==> src/rtl/fetch_pkg.sv <==
// -----------------------------------------------------------------------------
// fetch_pkg
// Shared definitions for the instruction-fetch responder:
//   - FSM state encoding (5 states, 3 bits)
//   - wait-state limits and counter width
//   - helper for the byte-address to word-index width derivation
// -----------------------------------------------------------------------------
package fetch_pkg;

  localparam logic [2:0] ST_IDLE    = 3'd0;
  localparam logic [2:0] ST_READ    = 3'd1;
  localparam logic [2:0] ST_WAIT    = 3'd2;
  localparam logic [2:0] ST_CAPTURE = 3'd3;
  localparam logic [2:0] ST_ERROR   = 3'd4;

  localparam int MAX_WAIT_STATES = 15;
  localparam int WAIT_CNT_WIDTH  = 4;

  // Word index drops the two byte-offset bits of a 32-bit word address.
  function automatic int wordIndexWidth(input int addrWidth);
    return addrWidth - 2;
  endfunction

endpackage

==> src/rtl/fetch_responder_wait_state_counter.sv <==
// -----------------------------------------------------------------------------
// wait_state_counter
// Loadable 4-bit down-counter used to time SRAM wait states.
// Ports:
//   clk        in   clock, rising edge
//   reset      in   synchronous active-low reset (count -> 0)
//   load       in   load loadValue (has priority over enable)
//   enable     in   decrement by one while count > 1
//   loadValue  in   value loaded on load
//   terminal   out  count == 1
// The counter never wraps: it saturates at 1 so a stray enable cannot
// roll it over to 15.
// -----------------------------------------------------------------------------
module wait_state_counter
  import fetch_pkg::*;
(
  input  logic                      clk,
  input  logic                      reset,
  input  logic                      load,
  input  logic                      enable,
  input  logic [WAIT_CNT_WIDTH-1:0] loadValue,
  output logic                      terminal
);

  logic [WAIT_CNT_WIDTH-1:0] count_r;

  // Down-counter register with load priority and saturation at 1.
  always_ff @(posedge clk) begin
    if (!reset) begin
      count_r <= {WAIT_CNT_WIDTH{1'b0}};
    end else if (load) begin
      count_r <= loadValue;
    end else if (enable && (count_r > 4'd1)) begin
      count_r <= count_r - 4'd1;
    end else begin
      count_r <= count_r;
    end
  end

  assign terminal = (count_r == 4'd1);

endmodule

==> src/rtl/fetch_responder.sv <==
// -----------------------------------------------------------------------------
// fetch_responder
// Memory-side responder for instruction fetch. Accepts a fetch strobe while
// idle, reads a synchronous instruction SRAM with WAIT_STATES extra cycles,
// and returns the word with valid / misalignment-error status.
// Ports:
//   clk                 in   clock, rising edge
//   reset               in   synchronous active-low reset
//   fetch_RequestState  in   fetch request strobe
//   fetchAddress        in   byte address, sampled with the strobe
//   memEnable           out  SRAM read enable (one cycle, in READ)
//   memAddress          out  SRAM word index (latched request index)
//   memReadData         in   SRAM read data, valid in the CAPTURE cycle
//   instruction         out  returned word (0 for a misaligned request)
//   instructionValid    out  instruction holds the last accepted result
//   fetchError          out  last accepted request was misaligned
//   fetchBusy           out  state is not IDLE
//   requestDropped      out  one-cycle pulse: strobe seen while busy
// -----------------------------------------------------------------------------
module fetch_responder
  import fetch_pkg::*;
#(
  parameter int ADDR_WIDTH  = 16,
  parameter int DATA_WIDTH  = 32,
  parameter int WAIT_STATES = 0
)(
  input  logic                                  clk,
  input  logic                                  reset,
  input  logic                                  fetch_RequestState,
  input  logic [ADDR_WIDTH-1:0]                 fetchAddress,
  output logic                                  memEnable,
  output logic [wordIndexWidth(ADDR_WIDTH)-1:0] memAddress,
  input  logic [DATA_WIDTH-1:0]                 memReadData,
  output logic [DATA_WIDTH-1:0]                 instruction,
  output logic                                  instructionValid,
  output logic                                  fetchError,
  output logic                                  fetchBusy,
  output logic                                  requestDropped
);

  localparam int INDEX_WIDTH = wordIndexWidth(ADDR_WIDTH);
  // Out-of-range settings are clamped to the longest supported wait.
  localparam int WAIT_CLAMPED = (WAIT_STATES > MAX_WAIT_STATES) ? MAX_WAIT_STATES : WAIT_STATES;
  localparam logic [WAIT_CNT_WIDTH-1:0] WAIT_LOAD = WAIT_CNT_WIDTH'(WAIT_CLAMPED);

  logic [2:0]             state_r;
  logic [2:0]             nextState_s;
  logic [INDEX_WIDTH-1:0] wordIndex_r;
  logic                   memEnable_r;
  logic [DATA_WIDTH-1:0]  instruction_r;
  logic                   instructionValid_r;
  logic                   fetchError_r;
  logic                   requestDropped_r;
  logic                   accept_s;
  logic                   aligned_s;
  logic                   waitLoad_s;
  logic                   waitEnable_s;
  logic                   waitTerminal_s;

  assign accept_s     = fetch_RequestState && (state_r == ST_IDLE);
  assign aligned_s    = (fetchAddress[1:0] == 2'b00);
  assign waitLoad_s   = (state_r == ST_READ);
  assign waitEnable_s = (state_r == ST_WAIT);

  wait_state_counter u_waitCounter (
    .clk       (clk),
    .reset     (reset),
    .load      (waitLoad_s),
    .enable    (waitEnable_s),
    .loadValue (WAIT_LOAD),
    .terminal  (waitTerminal_s)
  );

  // Next-state logic for the fetch sequencer.
  always_comb begin
    nextState_s = state_r;
    case (state_r)
      ST_IDLE: begin
        if (fetch_RequestState) begin
          if (aligned_s) begin
            nextState_s = ST_READ;
          end else begin
            nextState_s = ST_ERROR;
          end
        end else begin
          nextState_s = ST_IDLE;
        end
      end
      ST_READ: begin
        if (WAIT_LOAD == 4'd0) begin
          nextState_s = ST_CAPTURE;
        end else begin
          nextState_s = ST_WAIT;
        end
      end
      ST_WAIT: begin
        if (waitTerminal_s) begin
          nextState_s = ST_CAPTURE;
        end else begin
          nextState_s = ST_WAIT;
        end
      end
      ST_CAPTURE: nextState_s = ST_IDLE;
      ST_ERROR:   nextState_s = ST_IDLE;
      default:    nextState_s = ST_IDLE;
    endcase
  end

  // State register, SRAM enable and drop pulse.
  always_ff @(posedge clk) begin
    if (!reset) begin
      state_r          <= ST_IDLE;
      memEnable_r      <= 1'b0;
      requestDropped_r <= 1'b0;
    end else begin
      state_r          <= nextState_s;
      // Enable is registered so it is high exactly while the state is READ.
      memEnable_r      <= accept_s && aligned_s;
      requestDropped_r <= fetch_RequestState && (state_r != ST_IDLE);
    end
  end

  // Word-index latch; a misaligned request leaves the previous index in place.
  always_ff @(posedge clk) begin
    if (!reset) begin
      wordIndex_r <= {INDEX_WIDTH{1'b0}};
    end else if (accept_s && aligned_s) begin
      wordIndex_r <= fetchAddress[ADDR_WIDTH-1:2];
    end else begin
      wordIndex_r <= wordIndex_r;
    end
  end

  // Result registers: cleared status on accept, loaded on completion.
  always_ff @(posedge clk) begin
    if (!reset) begin
      instruction_r      <= {DATA_WIDTH{1'b0}};
      instructionValid_r <= 1'b0;
      fetchError_r       <= 1'b0;
    end else if (accept_s) begin
      instruction_r      <= instruction_r;
      instructionValid_r <= 1'b0;
      fetchError_r       <= 1'b0;
    end else if (state_r == ST_CAPTURE) begin
      instruction_r      <= memReadData;
      instructionValid_r <= 1'b1;
      fetchError_r       <= 1'b0;
    end else if (state_r == ST_ERROR) begin
      instruction_r      <= {DATA_WIDTH{1'b0}};
      instructionValid_r <= 1'b1;
      fetchError_r       <= 1'b1;
    end else begin
      instruction_r      <= instruction_r;
      instructionValid_r <= instructionValid_r;
      fetchError_r       <= fetchError_r;
    end
  end

  assign memEnable        = memEnable_r;
  assign memAddress       = wordIndex_r;
  assign instruction      = instruction_r;
  assign instructionValid = instructionValid_r;
  assign fetchError       = fetchError_r;
  assign requestDropped   = requestDropped_r;
  // Busy is decoded straight from state so the pipeline sees it without delay.
  assign fetchBusy        = (state_r != ST_IDLE);

endmodule

==> config.mk <==
export PLATFORM = asap7
export DESIGN_NAME = fetch_responder
export DESIGN_NICKNAME = d
export VERILOG_FILES = /design/src/rtl/fetch_pkg.sv /design/src/rtl/fetch_responder_wait_state_counter.sv /design/src/rtl/fetch_responder.sv
export SDC_FILE = /design/constraint.sdc
export NUM_CORES = 1
export LEC_CHECK = 0
export ABC_AREA = 1
export ABC_CLOCK_PERIOD_IN_PS = 220
export BUFFER_PORTS_ARGS = -buffer_cell BUFx2_ASAP7_75t_R
export CAP_MARGIN = 15
export CELL_PAD_IN_SITES_DETAIL_PLACEMENT = 0
export CELL_PAD_IN_SITES_GLOBAL_PLACEMENT = 2
export CORE_ASPECT_RATIO = 1.25
export CORE_MARGIN = 0.5
export CORE_UTILIZATION = 30
export CORNER = TC
export CTS_CLUSTER_DIAMETER = 8
export DETAILED_ROUTE_END_ITERATION = 10
export PLACE_DENSITY_LB_ADDON = 0.1
export SYNTH_ARGS = -nofsm -noshare
export SYNTH_HDL_FRONTEND = slang
export SYNTH_SLANG_ARGS = --single-unit
==> constraint.sdc <==
# times in ps, capacitances in fF
create_clock -name clk -period 220 [get_ports clk]
set_input_delay 11 -clock clk [delete_from_list [all_inputs] [get_ports clk]]
set_output_delay 11 -clock clk [all_outputs]
set_load 1 [all_outputs]
* Yosys cells after proc, flatten, opt, wreduce, memory -nomap -nowiden *
Cells that the tools add are included.

word-level totals
  register bits after elaboration = 57
  latch bits = 0
  bits in writable memories = 0
  ROM bits = 0
  input port bits = 51
  output and inout bits = 51
  word-level logic and storage cells = 37
  memories = 0

operators by class
  add/subtract/negate cells = 1
  multipliers = 0
  div/mod/pow operators = 0
  order comparisons = 1
  eq/ne operators = 5
  shifts and indexed selects = 0
  mux-type cells = 8
  bitwise operators = 2
  reduce and logical (&&, ||, !) cells = 12

operator list
  cell                                                                             count
  32-bit two-way mux                                                               2
  3-bit one-hot mux with 3 select lines                                            1
  3-bit by 2-bit == test with 1-bit output, second input constant                  2
  3-bit two-way mux                                                                2
  4-bit by 1-bit == test with 1-bit output, second input constant                  1
  4-bit by 1-bit greater-than comparator with 1-bit output, second input constant  1
  1-bit logical AND                                                                4
  2-bit OR reduction                                                               2
  4-bit by 1-bit subtractor with 4-bit output, second input constant               1
  3-bit by 1-bit == test with 1-bit output, second input constant                  1
  3-bit == test, second input constant                                             1
  3-bit logical NOT                                                                1
  1-bit two-way mux                                                                3
  3-bit nonzero test                                                               1
  3-bit OR reduction                                                               1
  2-bit logical NOT                                                                1
  1-bit inverter                                                                   2
  2-bit AND reduction                                                              1
  2-bit nonzero test                                                               1

* Depth between registers and ports, before layout *
Gate-level depths: netlist of run 1.

  depth after elaboration = 4
  depth in mapped cells = 7
  gate-level depth less buffers = 6

* By module *
From an unflattened synthesis of run 1, not the netlist that was laid out.

unflattened totals
  cells, all modules = 333
  area, all modules = 45.358 um^2

modules (own cells, without submodules)
  module              instances  cells an instance  area an instance (um^2)  seq. area each (um^2)
  fetch_responder     1          294                40.678                   15.455
  wait_state_counter  1          39                 4.680                    1.166

* Least setup slack after synthesis of run 1 *
OpenSTA, ideal clock, no wires.

  kind = register to register
  from = register state_r[0]
  to = register wordIndex_r[3] (netlist: memAddress[3])
  library setup time = 21.5 ps
  arrival time = 208.0 ps
  data required time = 198.5 ps
  path slack = -9.5 ps
  cell stages (with the launch flop) = 7
  path buffers = 1
  period minus slack after synthesis = 229.5 ps
  path through = DFFHQNx1 > NAND2x2 > NOR2x1 > NAND2x2 > BUFx4f > OAI21x1 > AOI21x1

between the ends
  word-level cells in the longest chain between the ends = 3

RTL lines
  what                    RTL line                text
  from (decl)             fetch_responder.sv:46   logic [2:0] state_r;
  from (signal assigned)  fetch_responder.sv:116  state_r <= nextState_s;
  3-bit logical NOT       fetch_responder.sv:60   assign accept_s = fetch_RequestState && (state_r == ST_IDLE);
  1-bit logical AND       fetch_responder.sv:60
  1-bit logical AND       fetch_responder.sv:127  end else if (accept_s && aligned_s) begin
  to (signal assigned)    fetch_responder.sv:126  wordIndex_r <= {INDEX_WIDTH{1'b0}};
  to (signal assigned)    fetch_responder.sv:128  wordIndex_r <= fetchAddress[ADDR_WIDTH-1:2];
  to (signal assigned)    fetch_responder.sv:130  wordIndex_r <= wordIndex_r;
  to (decl)               fetch_responder.sv:48   logic [INDEX_WIDTH-1:0] wordIndex_r;

Every way passes these cells.
A chain may end at the register's enable or synchronous reset.

* Worst setup path in the final report of run 1 *
  from = register state_r[1]
  to = register instruction_r[15] (netlist: instruction[15])

between the ends
  word-level cells in the longest chain between the ends = 4
  elaborated cells on any way between the ends = 8
  classes of those cells = 2 x eq/ne; 1 x mux; 1 x bitwise; 4 x reduce/logical

RTL lines
  what                                                                              RTL line                text
  branches (longest 4 deep; another with 3-bit by 2-bit == test with 1-bit output)  n/a
  to (signal assigned)                                                              fetch_responder.sv:137  instruction_r <= {DATA_WIDTH{1'b0}};
  to (signal assigned)                                                              fetch_responder.sv:141  instruction_r <= instruction_r;
  to (signal assigned)                                                              fetch_responder.sv:145  instruction_r <= memReadData;
  to (decl)                                                                         fetch_responder.sv:50   logic [DATA_WIDTH-1:0] instruction_r;

Parallel ways; which one is timed is not known.

==> impl_metrics.py, run 1 <==
metrics = {
    "critical_path": {
        "crit_type": "register to register",
        "slowest_delay_ps": 60,
        "path_cells": "BUFx3, INVx2, OR3x2, BUFx10, NAND3x1, AOI21x1",
        "crit_required_ps": 274,
        "cp_slowest_cell": "DFFHQNx1",
        "worstPathMaxFanout": 9,
        "r2r_setup_slack_ps": 0.5,
        "r2r-start": "state_r[1]",
        "startpoint_type": "register",
        "crit_path_end_kind": "register",
        "critPathBufInv": 3,
        "r2r_cells": 6,
        "critPathTopFamily": "buffers and inverters",
        "arrival_ps": 273,
        "r2r_end": "instruction[15]",
    },
    "placement": {
        "dp_hpwl_um": 618,
        "placed_cells": 521,
        "post-place-ws_ps": 0.697,
        "portBuffers": 101,
        "gp_congestion": 0.514,
    },
    "global_route": {
        "grt_pass1_vias": 3459,
        "overflow": 0,
        "grt_max_degree": 34,
        "grt_usage_pct": 6.83,
        "grt_pass1_wl_um": 1490,
    },
    "power": {
        "combPwrFrac_pct": 18.2,
        "p_total_mw": 0.705,
        "p_switching_mw": 0.179,
        "pwr-share-seq_pct": 44.7,
        "internal-power_mw": 0.525,
        "leakagePower_nw": 61.7,
        "power_density_mw_per_mm2": 11000,
        "peakVddDrop_uv": 3950,
        "power.share.clock_pct": 37.1,
        "swShare_pct": 25.5,
    },
    "finish": {
        "drive_gt1_share_pct": 47.5,
        "regArea_um2": 16.6,
        "fin_nets": 587,
        "multi_input_area_um2": 21.8,
        "nFillCells": 766,
        "diodes": 0,
        "final_cells": 639,
        "layout_common_cells": "197 x BUFx2, 59 x INVx1, 56 x DFFHQNx1",
        "syn_to_final_growth_pct": 49.1,
        "final_common_cell": "BUFx2",
    },
    "hold_path": {
        "hold_class": "input port to register",
        "hold_end": "instruction[0]",
        "whs_path_depth": 5,
        "hp-start": "memReadData[0]",
    },
    "floorplanning": {
        "start_util_pct": 30.5,
        "core_area_um2": 141,
        "fp.dieH_um": 14.4,
        "dieWidth_um": 11.7,
        "io_pins": 102,
        "floorplan.rows": 49,
        "die-area_um2": 168,
    },
    "drt": {
        "vias": 3346,
        "wl_um": 873,
        "routed.top_layer": "M5",
        "drtIter0Drc": 18,
        "wl_m2_um": 351,
        "wl_m3_um": 425,
        "ant_nets": 0,
        "wl_m4_um": 68,
        "avgRoutedWirePerCell_um": 1.37,
        "dr.pass1.iters": 2,
        "viasPerCell": 5.24,
        "drc_errors": 0,
    },
    "logic_synthesis": {
        "yosys_register_bits": 57,
        "ys_types": 22,
        "avgSynthCellArea_um2": 0.134,
        "synth_fp_nets": 372,
        "yosys_warnings": 1,
        "yosysSeqAreaShare_pct": 38.7,
        "syn_area_um2": 42.9,
        "synth_cells": 321,
    },
    "cts": {
        "clk_pin_slew_ps": 20,
        "cts-root-buf": "BUFx4",
        "insertion_delay_ps": 61,
        "clockBufferDepth": 2,
        "cts_made_buffers": 9,
        "cts_tree": "built",
        "cts_sinks": 57,
        "htree_levels": 3,
    },
    "sta": {
        "skew_ps": 3.12,
        "max_slew_margin_pct": 71.9,
        "setup_tns_ps": 0,
        "whs_ps": 6.38,
        "grt_setup_unrepaired": "true",
        "setup_ws_ps": 0.539,
        "fmax_ghz": 4.56,
        "hold_viol": 0,
        "drv_slew": 0,
        "fin_crit_sh_pct": 99.8,
        "finalSetupViolCount": 0,
        "tightest_slew_ps": 89.9,
        "min_period_ps": 219,
    },
    "outcome": {
        "status": "finished clean",
    },
    "run": {
        "drv_cap": 0,
    },
}
-- stage by stage --
stage | area [um^2] | util, %
floorplan | 43.2 | -
global placement | 54.2 | 38.5
detailed placement | 54.2 | 38.5
CTS | 63.6 | 45.2
global route | 64.0 | 45.5
finish | 64.0 | 45.5
-- flip-flops by register name (all words and copies together), names as in the netlist --
| register | flops |
|---|---|
| memAddress | 14 |
| instructionValid | 1 |
| state_r | 3 |
| instruction | 32 |
| fetchError | 1 |
| u_waitCounter.count_r | 4 |
| memEnable | 1 |
| requestDropped | 1 |
-- synthesized netlist by cell type --
cell type / number / area, um^2
AND2x2: 2 / 0.175
AND3x1: 4 / 0.350
AO21x1: 2 / 0.175
AOI211x1: 1 / 0.175
AOI21x1: 51 / 5.95
BUFx2: 6 / 0.437
BUFx3: 11 / 0.962
BUFx4f: 1 / 0.117
BUFx6f: 1 / 0.146
DFFHQNx1: 57 / 16.6
INVx1: 62 / 2.71
INVx2: 2 / 0.117
INVx3: 1 / 0.0729
NAND2x1: 39 / 3.41
NAND2x2: 3 / 0.437
NAND3x1: 47 / 7.54
NOR2x1: 8 / 0.700
NOR2x2: 2 / 0.292
NOR3x2: 1 / 0.292
OA21x2: 1 / 0.102
OAI21x1: 17 / 1.98
OR3x1: 2 / 0.175
-- power by group through the flow --
stage               registers [mW]  logic (mW)  clock network [mW]
floorplan                    0.328      0.0568                   0
global placement             0.328      0.0946                   0
detailed placement           0.328      0.0943                   0
CTS                          0.315       0.127               0.267
global route                 0.315       0.135               0.278
finish                       0.315       0.128               0.261
-- how the worst max path moves through the flow --
stage               startpoint               to  slack (ps)  cells after the start
global placement    state_r[1]    memAddress[7]           2                      7
CTS                 state_r[0]  instruction[12]          -1                      6
floorplan           state_r[2]  instruction[15]          -1                      6
detailed placement  state_r[1]    memAddress[7]         0.7                      7
global route        state_r[1]   instruction[9]          -7                      6
finish              state_r[1]  instruction[15]         0.5                      6
-- final cells by class --
type,count,share of cell area [%]
inverter,65,4.60
multi-input combinational,180,34.1
timing repair buffer,223,28.0
sequential,57,26.0
tap,98,4.46
clock buffer,16,2.91
-- tightest hold or removal path: stages --
cell	delay, ps
BUFx2	15
BUFx2	17
BUFx2	18
NAND2x1	12
AOI21x1	10
-- cells by family after synthesis --
family,Yosys count,share of synthesized area (%)
AO/OA/AOI/OAI,72,19.5
buffers and inverters,84,10.6
flip-flops,57,38.7
AND/OR/NAND/NOR,108,31.1
-- per-layer routing --
layer  track usage [%]  up-vias
M7                   0        -
M6                   0        0
M5                2.45        0
M4                2.81       55
M3                13.5      143
M2                14.6     1710
M1                   -     1438
-- what timing repair did --
item / 4_1_cts / 5_1_grt
cloned: 0 / 1
resized for setup: 6 / 7
setup endpoints to repair: 4 / 44
setup buffers: 5 / 1
hold endpoints to repair: 52 / 0
hold buffers: 96 / 0
pin swaps: 2 / 3
No activity file was read; power rests on OpenSTA's default activity.
==> run 2, diff against run 1 <==
--- a/config.mk
+++ b/config.mk
@@ -12,12 +12,13 @@
 export CELL_PAD_IN_SITES_DETAIL_PLACEMENT = 0
 export CELL_PAD_IN_SITES_GLOBAL_PLACEMENT = 2
 export CORE_ASPECT_RATIO = 1.25
-export CORE_MARGIN = 0.5
+export CORE_MARGIN = 0.75
 export CORE_UTILIZATION = 30
 export CORNER = TC
 export CTS_CLUSTER_DIAMETER = 8
 export DETAILED_ROUTE_END_ITERATION = 10
 export PLACE_DENSITY_LB_ADDON = 0.1
+export RECOVER_POWER = 50
 export SYNTH_ARGS = -nofsm -noshare
 export SYNTH_HDL_FRONTEND = slang
 export SYNTH_SLANG_ARGS = --single-unit
==> impl_metrics.py, run 2 (synthesis results as in run 1) <==
metrics = {
    "finish": {
        "nFillCells": 791,
        "diodes": 0,
        "syn_to_final_growth_pct": 52.9,
        "largest_register_ffs": 32,
        "fin_nets": 595,
        "final_common_cell": "BUFx2",
        "drive_gt1_share_pct": 49.5,
        "layout_common_cells": "198 x BUFx2, 59 x INVx1, 56 x DFFHQNx1",
        "final_util_pct": 46.4,
    },
    "power": {
        "power_density_mw_per_mm2": 10900,
        "leakagePower_nw": 64.1,
        "p_total_mw": 0.716,
        "peakVddDrop_uv": 3890,
    },
    "drt": {
        "avgRoutedWirePerCell_um": 1.43,
        "viasPerCell": 5.24,
        "wl_um": 928,
        "drtIter0Drc": 34,
        "ant_nets": 0,
        "drc_errors": 0,
        "vias": 3392,
        "dr.pass1.iters": 3,
    },
    "placement": {
        "dp_hpwl_um": 655,
        "portBuffers": 101,
        "gp_congestion": 0.522,
    },
    "sta": {
        "hold_viol": 0,
        "max_slew_margin_pct": 78.2,
        "whs_ps": 6.90,
        "finalSetupViolCount": 6,
        "skew_ps": 3.42,
        "setup_tns_ps": -13.8,
        "grt_setup_unrepaired": "true",
        "setup_ws_ps": -3.75,
        "min_period_ps": 224,
        "drv_slew": 0,
        "fmax_ghz": 4.47,
        "tightest_slew_ps": 69.7,
        "fin_crit_sh_pct": 102,
    },
    "floorplanning": {
        "floorplan.rows": 49,
        "start_util_pct": 30.4,
        "fp.dieH_um": 14.9,
        "core_area_um2": 141,
        "dieWidth_um": 12.2,
        "io_pins": 102,
        "die-area_um2": 181,
    },
    "cts": {
        "insertion_delay_ps": 60,
        "cts-root-buf": "BUFx4",
        "htree_levels": 3,
        "cts_made_buffers": 9,
        "cts_sinks": 57,
        "cts_tree": "built",
        "clk_pin_slew_ps": 19,
        "clockBufferDepth": 2,
    },
    "global_route": {
        "m3_usage_pct": 13.1,
        "grt_max_degree": 34,
        "overflow": 0,
        "grt_use_m4_pct": 2.31,
        "grt_pass1_vias": 3633,
        "m2_usage_pct": 14.0,
        "grt_pass1_wl_um": 1570,
        "grt_usage_pct": 6.60,
        "top_usage_layer": "M2",
    },
    "critical_path": {
        "worstPathMaxFanout": 6,
        "crit_type": "register to register",
        "r2r_end": "fetchError",
        "startpoint_type": "register",
        "crit_required_ps": 267,
        "r2r_cells": 6,
        "r2r-start": "state_r[0]",
        "cp-endpoint": "fetchError",
        "arrival_ps": 271,
        "crit_path_end_kind": "register",
        "r2r_setup_slack_ps": -4,
        "critPathLaunch": "state_r[0]",
    },
    "outcome": {
        "status": "finished, violations left",
        "violations": "negative setup slack",
    },
    "hold_path": {
        "hold_class": "input port to register",
    },
    "run": {
        "drv_cap": 0,
    },
}
## run 2: power breakdown
group / switching [mW] / internal, mW
logic: 0.0672 / 0.0659
registers: 0.00191 / 0.313
clock network: 0.113 / 0.155
## run 2: per-stage QoR
step	setup slack (ps)	area, um^2	instances
2_1_floorplan	-1.40	43.2	321
3_3_place_gp	5.16	54.7	527
3_5_place_dp	2.05	54.7	527
4_1_cts	-3.15	64.0	643
5_1_grt	-8.18	65.7	647
6_report	-3.75	65.7	647
## run 2: worst min path at each step
stage | startpoint | endpoint | slack [ps] | cells past startpoint
detailed placement | fetch_RequestState | requestDropped | 38 | 2
global route | memReadData[0] | instruction[0] | 3 | 5
finish | reset | fetchError | 7 | 4
floorplan | fetch_RequestState | requestDropped | 14 | 1
global placement | fetch_RequestState | requestDropped | 37 | 2
CTS | memReadData[1] | instruction[1] | 4 | 5
## run 2: area by class of cell
class | instances | area (um^2) | share of cell area [%]
Sequential cell | 57 | 16.6 | 25.3
Multi-Input combinational cell | 180 | 22.7 | 34.6
Inverter | 65 | 2.97 | 4.53
Clock buffer | 16 | 1.91 | 2.91
Tap cell | 98 | 2.86 | 4.35
Timing Repair Buffer | 231 | 18.5 | 28.2
## run 2: worst max-delay path: stages (launching register included)
cell,delay (ps)
DFFHQNx2,65
BUFx6f,24
INVx3,7
OR3x2,49
BUFx6f,29
AO21x1,24
NOR2x1,10
## run 2: timing repair
item                                    in CTS  in global routing
gates cloned                                 0                  2
hold buffers                                96                  0
endpoints found under the setup margin       1                 46
setup buffers                                5                  2
endpoints found under the hold margin       52                  0
pin swaps                                    2                  5
resized for setup                            3                 21
## run 2: per-layer routing
metal | up-vias | wire length, um
M1 | 1447 | -
M2 | 1756 | 384
M3 | 134 | 447
M4 | 55 | 61
M5 | 0 | 34
M6 | 0 | 0
M7 | - | 0
